## src/rtl/rr_arbiter.sv

```systemverilog
// Round-robin arbiter with single-owner hold, release on done / request drop,
// and an optional hold-cycle timeout. All outputs are registered.
module rr_arbiter #(
    parameter int NR  = 4,
    parameter int KW  = 3,
    parameter int TMO = 16
) (
    input  logic          clk,
    input  logic          rst,
    input  logic [NR-1:0] req,
    input  logic          done,
    output logic [NR-1:0] grant,
    output logic [KW-1:0] grant_idx,
    output logic          busy,
    output logic          timeout
);

    localparam int PW = (NR > 1) ? $clog2(NR) : 1;
    localparam int CW = (TMO > 1) ? $clog2(TMO) : 1;
    localparam int unsigned NRU = NR;
    localparam logic [CW-1:0] CMAX = (TMO > 0) ? CW'(TMO - 1) : '0;

    localparam logic [0:0] ST_IDLE = 1'b0;
    localparam logic [0:0] ST_HOLD = 1'b1;

    logic [0:0]    state_q, state_d;
    logic [PW-1:0] ptr_q, ptr_d;
    logic [PW-1:0] own_q, own_d;
    logic [CW-1:0] cnt_q, cnt_d;
    logic [NR-1:0] grant_q, grant_d;
    logic [KW-1:0] idx_q, idx_d;
    logic          busy_q, busy_d;
    logic          tmo_q, tmo_d;

    logic          found;
    logic [PW-1:0] sel;
    int unsigned   pos;
    logic          rel_owner;
    logic          tmo_hit;

    // Circular priority scan: first requester at or after ptr_q.
    always_comb begin
        found = 1'b0;
        sel   = '0;
        pos   = 0;
        for (int unsigned k = 0; k < NRU; k++) begin
            pos = k + ptr_q;
            if (pos >= NRU) begin
                pos = pos - NRU;
            end
            if (!found && req[pos[PW-1:0]]) begin
                found = 1'b1;
                sel   = pos[PW-1:0];
            end
        end
    end

    // Release qualifiers for the current owner.
    always_comb begin
        rel_owner = done || !req[own_q];
        tmo_hit   = (TMO > 0) && (cnt_q == CMAX);
    end

    // Next-state logic for the IDLE/HOLD controller and registered outputs.
    always_comb begin
        state_d = state_q;
        ptr_d   = ptr_q;
        own_d   = own_q;
        cnt_d   = cnt_q;
        grant_d = grant_q;
        idx_d   = idx_q;
        busy_d  = busy_q;
        tmo_d   = 1'b0;
        case (state_q)
            ST_IDLE: begin
                if (found) begin
                    grant_d      = '0;
                    grant_d[sel] = 1'b1;
                    own_d        = sel;
                    idx_d        = KW'(sel) + KW'(1);
                    busy_d       = 1'b1;
                    cnt_d        = '0;
                    state_d      = ST_HOLD;
                end
            end
            default: begin
                if (rel_owner || tmo_hit) begin
                    grant_d = '0;
                    idx_d   = '0;
                    busy_d  = 1'b0;
                    cnt_d   = '0;
                    // timeout only flags a release forced by the counter alone
                    tmo_d   = !rel_owner;
                    ptr_d   = (own_q == PW'(NR - 1)) ? '0 : own_q + PW'(1);
                    state_d = ST_IDLE;
                end else if (cnt_q != CMAX) begin
                    cnt_d = cnt_q + CW'(1);
                end
            end
        endcase
    end

    // State registers with asynchronous reset.
    always_ff @(posedge clk or posedge rst) begin
        if (rst) begin
            state_q <= ST_IDLE;
            ptr_q   <= '0;
            own_q   <= '0;
            cnt_q   <= '0;
            grant_q <= '0;
            idx_q   <= '0;
            busy_q  <= 1'b0;
            tmo_q   <= 1'b0;
        end else begin
            state_q <= state_d;
            ptr_q   <= ptr_d;
            own_q   <= own_d;
            cnt_q   <= cnt_d;
            grant_q <= grant_d;
            idx_q   <= idx_d;
            busy_q  <= busy_d;
            tmo_q   <= tmo_d;
        end
    end

    assign grant     = grant_q;
    assign grant_idx = idx_q;
    assign busy      = busy_q;
    assign timeout   = tmo_q;

endmodule

```

## config.mk

```make
export PLATFORM = ihp-sg13g2
export DESIGN_NAME = rr_arbiter
export DESIGN_NICKNAME = d
export VERILOG_FILES = /design/src/rtl/rr_arbiter.sv
export SDC_FILE = /design/constraint.sdc
export NUM_CORES = 1
export LEC_CHECK = 0
export ABC_AREA = 1
export BUFFER_PORTS_ARGS = -buffer_cell sg13g2_buf_2
export CORE_AREA = 18 18 81 84
export CTS_CLUSTER_DIAMETER = 100
export DETAILED_ROUTE_END_ITERATION = 10
export DIE_AREA = 0 0 99 102
export PLACE_DENSITY = 0.68
export RECOVER_POWER = 50
export SETUP_SLACK_MARGIN = 0.3
export SYNTH_ARGS = -nofsm -noshare
export SYNTH_HDL_FRONTEND = slang
export SYNTH_SLANG_ARGS = --single-unit
```

## constraint.sdc

```tcl
create_clock -name clk -period 1.56 [get_ports clk]
set_clock_uncertainty 0.1 [all_clocks]
set_input_delay 0.156 -clock clk [delete_from_list [all_inputs] [get_ports clk]]
set_output_delay 0.156 -clock clk [all_outputs]
set_load 0.01 [all_outputs]
```

==> flow_summary.ini, run 1 <==
[run_status]
status = finished clean

[global_route]
gr-total-overflow = 0
antenna_found_initial = 0
grt_pass1_vias = 900
grt_usage = 0.0481
grt_pass1_wl_mm = 5.17
grt_max_degree = 9

[final_layout]
nets = 169
area_growth_pct = 16.5
diodes = 0
n_fill_cell = 249
drive_above_1_share = 0.294

[hold_path]
min_path_type = in -> reg
min_path_cells = 4
whs_endpoint = timeout
hold_start = done

[synth]
synth.avg_cell_area_um2 = 13.7
yosysUniqueCellTypes = 19
synth_top_cells_by_area = dfrbpq_1 46%, nand2_1 13%, nand2_2 6.0%
ys_seq_area_frac = 0.459
syn_area_mm2 = 0.00181
syn_nets = 139
ys_warn_count = 1
synth_top_area_frac = 0.459
synth_top_area_cell = dfrbpq_1
syn_inst = 132
synth_seq_cells = 17

[critical_path]
critPathMaxStageDelay_ns = 0.22
reg2regPathDepth = 10
cp.arrival_ns = 1.27
worstSetupStartpoint = ptr_q[0]
cp-start-kind = flip-flop
reg2reg_from = ptr_q[0]
r2r_slack_ns = 0.26
r2r-end = grant_idx[1]
cp_max_fo = 7
end_kind = flip-flop
worstPathRequired_ns = 1.53
cp_top_family = simple AND/OR/NAND/NOR gates
cp.buffers_inverters = 1
path_cells = buf_8 > xnor2_1 > nand2_2 > nand3_1 > nand2_1 > nand2_2 > nand3_1 > nor2_2 > nor2b_2 > nand2_1
critPathSlowestCell = dfrbpq_2
worst-setup-path-type = reg -> reg

[sta]
fin_crit_sh = 0.833
drv_slew = 0
hold_viol = 0
worst_slew_pin_slew_ns = 0.243
setup_violations = 0
hold_slack_ns = 0.0513
max_clock_freq_mhz = 769
drv_fanout = 0
fin_setup_tns_ns = 0
slew_headroom = 0.903
rsz0062_at_grt = yes
period_minus_slack_ns = 1.30

[floorplan]
die_w_um = 99
coreArea_mm2 = 0.00401
tap-cell-count = 0
die_y_um = 102
dieArea_mm2 = 0.0101
ios = 16
start_util = 0.452
rows = 17

[power]
peakVddDrop_mv = 4.99
p_leak_nw = 126
p_per_area_mw_per_mm2 = 953

[cts]
cts_sinks = 17
cts_hold_buf = 0
clk_latency_ns = 0.19
root_buffer = buf_2
clk_pin_slew_worst_paths_ns = 0.06
numCtsBuffers = 5
clockBufferDepth = 2
h-tree-depth = 2
cts_tree = done

[route]
drt_iter0_drc = 39
avgRoutedWirePerCell_um = 20.9
metal2_length_mm = 1.87
vias_per_cell = 5.67
metal3_length_mm = 1.40
dr.pass1.iters = 4
vias = 924
wl_mm = 3.41
ant_nets = 0
dr_wl_metal4_um = 134
highest_layer = Metal4
drc = 0

[placement]
io_buffers = 15
place_congestion = 0.499
post-dp-hpwl_mm = 2.39

[flow_run]
timing.max_cap.violations = 0
==> worst max-delay path by stage <==
stage	end	slack, ns	depth (start not counted)
6_report	grant_idx[1]	0.26	10
4_1_cts	grant[3]	0.30	11
2_1_floorplan	grant_idx[1]	0.42	10
3_5_place_dp	grant[3]	0.14	11
3_3_place_gp	grant[3]	0.19	11
5_1_grt	grant_idx[1]	0.16	10
==> routing by layer <==
metal | up-vias | global-route usage
Metal5 | - | 0
Metal4 | 0 | 0.00141
Metal1 | 485 | -
Metal3 | 27 | 0.0792
Metal2 | 412 | 0.115
==> area by class of cell <==
class | count | area (um2) | share of cell area
clock buffers | 5 | 45.4 | 0.0215
clock inverters | 3 | 16.3 | 0.00773
inverters | 19 | 111 | 0.0524
multi-input cells | 94 | 867 | 0.411
flip-flops and latches | 17 | 838 | 0.397
repair buffers | 25 | 234 | 0.111
==> metrics by stage <==
stage                     cells  power (W)   util  setup slack, ns  cell area (um2)
after floorplan             132    0.00149      -            0.423             1810
after global placement      148    0.00164  0.478            0.192             1920
after detailed placement    148    0.00165  0.478            0.144             1920
after CTS                   157    0.00186  0.500            0.302             2010
after global routing        163    0.00214  0.527            0.162             2110
final                       163    0.00201  0.527            0.260             2110
==> cell usage after synthesis, drive strengths merged <==
| master | count |
|---|---|
| xor2 | 1 |
| dfrbpq | 17 |
| nor2 | 15 |
| nand2 | 42 |
| nand3b | 2 |
| nor3 | 1 |
| xnor2 | 2 |
| o21ai | 12 |
| a21o | 1 |
| a21oi | 7 |
| nor2b | 1 |
| inv | 19 |
| buf | 2 |
| nand3 | 8 |
| nand2b | 2 |
==> sequential cells by signal (all words and copies together), names as in the netlist <==
register / count
ptr_q: 2
state_q: 1
busy: 1
cnt_q: 4
own_q: 2
grant_idx: 2
grant: 4
timeout: 1
==> cell families after synthesis <==
| kind of cell | after synthesis | synth area share |
|---|---|---|
| AO/OA/AOI/OAI | 20 | 0.102 |
| XOR/XNOR | 3 | 0.0240 |
| buffers and inverters | 21 | 0.0881 |
| flip-flops | 17 | 0.459 |
| AND/OR/NAND/NOR | 71 | 0.326 |
==> repair_timing <==
action | CTS | global route
resized for setup | 5 | 15
gates cloned | 0 | 0
setup buffers | 1 | 6
endpoints found under the setup margin | 12 | 13
pin swaps | 0 | 5
==> power breakdown <==
group / total [W] / switching (W) / internal [W]
sequential: 0.000909 / 0.0000834 / 0.000826
combinational: 0.000933 / 0.000557 / 0.000376
clock: 0.000171 / 0.000102 / 0.0000694
total: 0.00201 / 0.000742 / 0.00127
==> cells in the final DEF (no fill, tap or decap), drive strengths merged <==
cell / n
nand2: 42
buf: 30
inv: 22
dfrbpq: 17
nor2: 15
o21ai: 12
nand3: 8
a21oi: 7
xnor2: 2
nand2b: 2
nand3b: 2
xor2: 1
nor3: 1
nor2b: 1
a21o: 1
==> tightest hold or removal path, stage by stage <==
cell	delay (ns)
buf_2	0.05
inv_1	0.03
nand2_1	0.04
nor2_1	0.03
No activity file was read; power rests on OpenSTA's default activity.
==> run 2: changes to the inputs <==
--- a/config.mk
+++ b/config.mk
@@ -11,7 +11,7 @@
 export CTS_CLUSTER_DIAMETER = 100
 export DETAILED_ROUTE_END_ITERATION = 10
 export DIE_AREA = 0 0 99 102
-export PLACE_DENSITY = 0.68
+export PLACE_DENSITY = 0.71
 export RECOVER_POWER = 50
 export SETUP_SLACK_MARGIN = 0.3
 export SYNTH_ARGS = -nofsm -noshare
==> constraint.sdc (replaced) <==
create_clock -name clk -period 1.15 [get_ports clk]
set_clock_uncertainty 0.1 [all_clocks]
set_input_delay 0.115 -clock clk [delete_from_list [all_inputs] [get_ports clk]]
set_output_delay 0.115 -clock clk [all_outputs]
set_load 0.01 [all_outputs]
==> run 2 against run 1 <==
- the flow now finishes with violations (negative setup slack)
- sequential power up 34%
- sequential share of layout area shrank 3.4 points
- clock power grew 36%
- design area rose by 9.3%
- power rose by 45%
- wire length shrank 0.68%
- via count is 7.8% higher
- maximum frequency rose by 5.2%
- worst setup slack worse by 0.35 ns
- sequential cell count did not move
- non-clock buffer count up 22
- highest routed layer unchanged
==> flow_summary.ini, run 2 (synthesized netlist as in run 1, its figures left out) <==
[run_status]
status = complete, but fails checks
failed_checks = negative setup slack

[final_layout]
drive_above_1_share = 0.324
diodes = 0
final_cell_mix = 28 x buf_1, 22 x nand2_1, 22 x buf_2, 20 x nand2_2, 18 x inv_1
final_common_cell = buf_1
final_area_mm2 = 0.00231
area_growth_pct = 27.3
nets = 191

[power]
switching_share = 0.359
seq_power_share = 0.418
p_int_w = 0.00187
peakVddDrop_mv = 12.1
power.share.clock = 0.080
p_per_area_mw_per_mm2 = 1260
p_sw_w = 0.00105
p_leak_nw = 120
combPwrFrac = 0.502
p_total_w = 0.00292

[cts]
h-tree-depth = 2
root_buffer = buf_2
cts_sinks = 17
cts_hold_buf = 0
clk_latency_ns = 0.19
clk_pin_slew_worst_paths_ns = 0.06
numCtsBuffers = 5
cts_tree = done
clockBufferDepth = 2

[sta]
rsz0062_at_grt = yes
fin_crit_sh = 1.08
fin_setup_tns_ns = -0.543
hold_slack_ns = 0.0347
period_minus_slack_ns = 1.24
hold_viol = 0
worst_slew_pin_slew_ns = 0.245
max_clock_freq_mhz = 809
setup_violations = 11
drv_slew = 0
drv_fanout = 0
slew_headroom = 0.902
setup_ws_ns = -0.0863

[critical_path]
cp_max_fo = 6
r2r-end = grant_idx[0]
worst-setup-path-type = reg -> reg
reg2reg_from = ptr_q[0]
reg2regPathDepth = 11
r2r_slack_ns = -0.09
end_kind = flip-flop
worstPathRequired_ns = 1.11
cp.arrival_ns = 1.20
cp-start-kind = flip-flop

[floorplan]
tap-cell-count = 0
die_y_um = 102
dieArea_mm2 = 0.0101
ios = 16
die_w_um = 99
start_util = 0.452
coreArea_mm2 = 0.00401
rows = 17

[route]
drc = 0
dr_wl_metal4_um = 196
avgRoutedWirePerCell_um = 18.3
metal2_length_mm = 1.87
ant_nets = 0
dr.pass1.iters = 4
drt_iter0_drc = 90
vias = 996
vias_per_cell = 5.38
metal3_length_mm = 1.32
wl_mm = 3.38

[hold_path]
min_path_cells = 4
whs_endpoint = timeout
hold_start = done
min_path_type = in -> reg

[global_route]
antenna_found_initial = 0
grt_max_degree = 9
gr-total-overflow = 0
grt_pass1_wl_mm = 5.71
grt_pass1_vias = 1009
grt_usage = 0.0520

[placement]
place_area_mm2 = 0.00204
post-dp-hpwl_mm = 2.51
io_buffers = 15
place_congestion = 0.494

[flow_run]
timing.max_cap.violations = 0
## run 2: cell count changes in the layout (fill, tap and decap cells not counted)
cell / before / now
buf_2: 16 / 22
inv_1: 20 / 18
inv_4: 1 / 2
a21oi_1: 7 / 5
a21oi_2: 0 / 2
nand2_1: 24 / 22
nand2_2: 18 / 20
buf_1: 12 / 28
inv_2: 1 / 2
## run 2: repair_timing
item / in CTS / in global routing
setup buffers: 17 / 1
gates resized for setup: 15 / 5
endpoints found under the hold margin: 0 / 0
setup endpoints to repair: 17 / 17
pin swaps: 10 / 8
## run 2: routing by layer
| layer | vias to the layer above | GRT usage | part of all wire |
|---|---|---|---|
| Metal1 | 527 | - | - |
| Metal2 | 430 | 0.137 | 0.55 |
| Metal3 | 39 | 0.0773 | 0.39 |
| Metal4 | 0 | 0 | 0.058 |
| Metal5 | - | 0 | 0 |
## run 2: how the worst max path moves through the flow
stage	endpoint	depth (start not counted)	slack (ns)	startpoint
after floorplan	grant_idx[1]	10	0.06	ptr_q[0]
after global placement	grant[3]	10	-0.06	ptr_q[0]
after detailed placement	grant[3]	10	-0.09	ptr_q[0]
after CTS	grant_idx[1]	9	-0.06	ptr_q[0]
after global routing	grant[3]	9	-0.17	ptr_q[0]
final	grant_idx[0]	11	-0.09	ptr_q[0]
## run 2: worst max-delay path, stage by stage (launching register included)
cell      delay [ns]
dfrbpq_2        0.21
buf_8           0.09
nand2_1         0.06
nand2_2         0.07
nor2_1          0.09
a21oi_1         0.07
nand2_1         0.05
nand3_1         0.10
nand2_2         0.09
nand2_2         0.06
buf_1           0.07
o21ai_1         0.04
## run 2: stage by stage
stage / setup WS [ns] / cells / util
after floorplan: 0.0593 / 132 / -
after global placement: -0.0559 / 159 / 0.508
after detailed placement: -0.0868 / 159 / 0.508
after CTS: -0.0591 / 184 / 0.570
after global routing: -0.173 / 185 / 0.576
final: -0.0863 / 185 / 0.576
## run 2: area by class of cell
cell class	instances	area, um2
Multi-Input combinational cell	94	885
Sequential cell	17	838
Clock buffer	5	45.4
Fill cell	221	1700
Timing Repair Buffer	47	405
Inverter	19	118
Clock inverter	3	16.3
## run 2: power groups by stage
stage	combinational, W	sequential, W	clock, W
finish	0.00146	0.00122	0.000233
global route	0.00164	0.00123	0.000262
CTS	0.00141	0.00122	0.000238
detailed placement	0.00115	0.00123	0
global placement	0.00113	0.00123	0
floorplan	0.000799	0.00125	0
==> run 3: changes to the inputs <==
--- a/config.mk
+++ b/config.mk
@@ -13,7 +13,7 @@
 export DIE_AREA = 0 0 99 102
 export PLACE_DENSITY = 0.71
 export RECOVER_POWER = 50
-export SETUP_SLACK_MARGIN = 0.3
+export SETUP_SLACK_MARGIN = 0.02
 export SYNTH_ARGS = -nofsm -noshare
 export SYNTH_HDL_FRONTEND = slang
 export SYNTH_SLANG_ARGS = --single-unit
==> run 3 against run 2 <==
- the run still ends with negative setup slack unresolved
- via count fell by 0.80%
- design area is 1.0% lower
- worst setup slack lost 0.051 ns
- combinational power about the same
- cell count shrank 0.54%
- hold slack worse by 0.018 ns
- sequential cell count unchanged
- die area unchanged
- utilization decreased by 0.59 points
- critical path type unchanged
- critical endpoint is now grant_idx[1]
==> flow_summary.ini, run 3 (synthesized netlist as in run 1, its figures left out) <==
[run_status]
status = complete, but fails checks
failed_checks = negative setup slack

[cts]
clk_latency_ns = 0.19
numCtsBuffers = 5
cts_sinks = 17
clockBufferDepth = 2
h-tree-depth = 2
clk_pin_slew_worst_paths_ns = 0.05
root_buffer = buf_2
cts_tree = done
cts_hold_buf = 0

[route]
avgRoutedWirePerCell_um = 18.7
metal2_length_mm = 1.84
vias = 988
vias_per_cell = 5.37
wl_mm = 3.44
dr.pass1.iters = 4
ant_nets = 0
drc = 0
drt_iter0_drc = 42
metal3_length_mm = 1.46
highest_layer = Metal4
dr_wl_metal4_um = 147

[sta]
max_clock_freq_mhz = 777
fin_setup_tns_ns = -0.826
worst_slew_pin_slew_ns = 0.232
slew_headroom = 0.907
drv_slew = 0
setup_ws_ns = -0.137
rsz0062_at_grt = yes
hold_slack_ns = 0.0167
drv_fanout = 0
fin_crit_sh = 1.12
hold_viol = 0
period_minus_slack_ns = 1.29
setup_violations = 12

[power]
p_int_w = 0.00188
power.share.clock = 0.078
seq_power_share = 0.417
p_sw_w = 0.00104
p_per_area_mw_per_mm2 = 1280
p_leak_nw = 117
switching_share = 0.357
peakVddDrop_mv = 9.13
combPwrFrac = 0.505

[final_layout]
final_area_mm2 = 0.00228
drive_above_1_share = 0.288
diodes = 0
nets = 190
area_growth_pct = 26.0
layout.cells.non_filler = 184
final_cell_mix = 27 x nand2_1, 27 x buf_1, 21 x buf_2, 19 x inv_1

[critical_path]
cp_common_cell = nand2_1
r2r_slack_ns = -0.14
worstSetupStartpoint = ptr_q[0]
reg2reg_from = ptr_q[0]
end_kind = flip-flop
worstPathRequired_ns = 1.12
crit_end = grant_idx[1]
cp_top_family = simple AND/OR/NAND/NOR gates
critPathMaxStageDelay_ns = 0.24
r2r-end = grant_idx[1]
path_cells = buf_8 > o21ai_1 > a21oi_2 > nand2_1 > nand3_1 > nand2_2 > buf_4 > nor2_2 > nor2b_2 > nand2_1
cp-start-kind = flip-flop
cp_max_fo = 7
path_depth = 10
cp.buffers_inverters = 2
worst-setup-path-type = reg -> reg
critPathSlowestCell = dfrbpq_2
cp.arrival_ns = 1.26
reg2regPathDepth = 10

[global_route]
grt_usage = 0.0518
grt_pass1_vias = 1011
grt_max_degree = 9
grt_pass1_wl_mm = 5.72
gr-total-overflow = 0
antenna_found_initial = 0

[placement]
place_congestion = 0.482
place_ws_ns = -0.0886
post-dp-hpwl_mm = 2.57
io_buffers = 15
dp.cells = 167
place_area_mm2 = 0.00206

[hold_path]
min_path_type = in -> reg

[floorplan]
ios = 16
tap-cell-count = 0
coreArea_mm2 = 0.00401
rows = 17
dieArea_mm2 = 0.0101
die_y_um = 102
start_util = 0.452
die_w_um = 99

[flow_run]
timing.max_cap.violations = 0
==> run 3: cell count changes in the layout (fill, tap and decap cells not counted), sizes merged <==
cell / change
buf: -1
==> run 3: per-layer routing <==
| metal | vias to the layer above | global-route usage |
|---|---|---|
| Metal1 | 533 | - |
| Metal3 | 24 | 0.0803 |
| Metal2 | 431 | 0.127 |
| Metal5 | - | 0 |
| Metal4 | 0 | 0.00470 |
==> run 3: how the worst min path moves through the flow <==
stage / to / depth (start not counted) / startpoint
after floorplan: timeout / 3 / done
after global placement: cnt_q[3] / 2 / cnt_q[3]
after detailed placement: grant[1] / 2 / grant[1]
after CTS: timeout / 4 / done
after global routing: timeout / 4 / done
final: timeout / 4 / done
==> run 3: worst register-to-register path, stage delays in order (launching register included) <==
cell,delay [ns]
dfrbpq_2,0.24
buf_8,0.10
o21ai_1,0.18
a21oi_2,0.11
nand2_1,0.05
nand3_1,0.10
nand2_2,0.08
buf_4,0.10
nor2_2,0.03
nor2b_2,0.04
nand2_1,0.04
==> run 3: power groups by stage <==
stage	combinational (W)	sequential, W	clock, W
finish	0.00147	0.00122	0.000228
CTS	0.00127	0.00121	0.000237
floorplan	0.000793	0.00124	0
detailed placement	0.00117	0.00122	0
global route	0.00165	0.00124	0.000265
global placement	0.00114	0.00121	0
==> run 3: stage by stage <==
step | power [W] | util
final | 0.00292 | 0.570
after global routing | 0.00315 | 0.570
after CTS | 0.00272 | 0.544
after detailed placement | 0.00239 | 0.514
after global placement | 0.00235 | 0.514
after floorplan | 0.00203 | -
==> run 3: cell type report <==
cell class	count	area, um2
sequential	17	836
timing repair buffer	46	403
inverter	19	112
fill	240	1730
clock buffer	5	45.4
multi-input combinational	94	871
clock inverter	3	16.3
==> run 3: timing repair <==
item,in CTS,in global routing
setup endpoints to repair,12,17
setup buffers,5,4
pin swaps,3,10
gates resized for setup,8,11
gates cloned,0,0
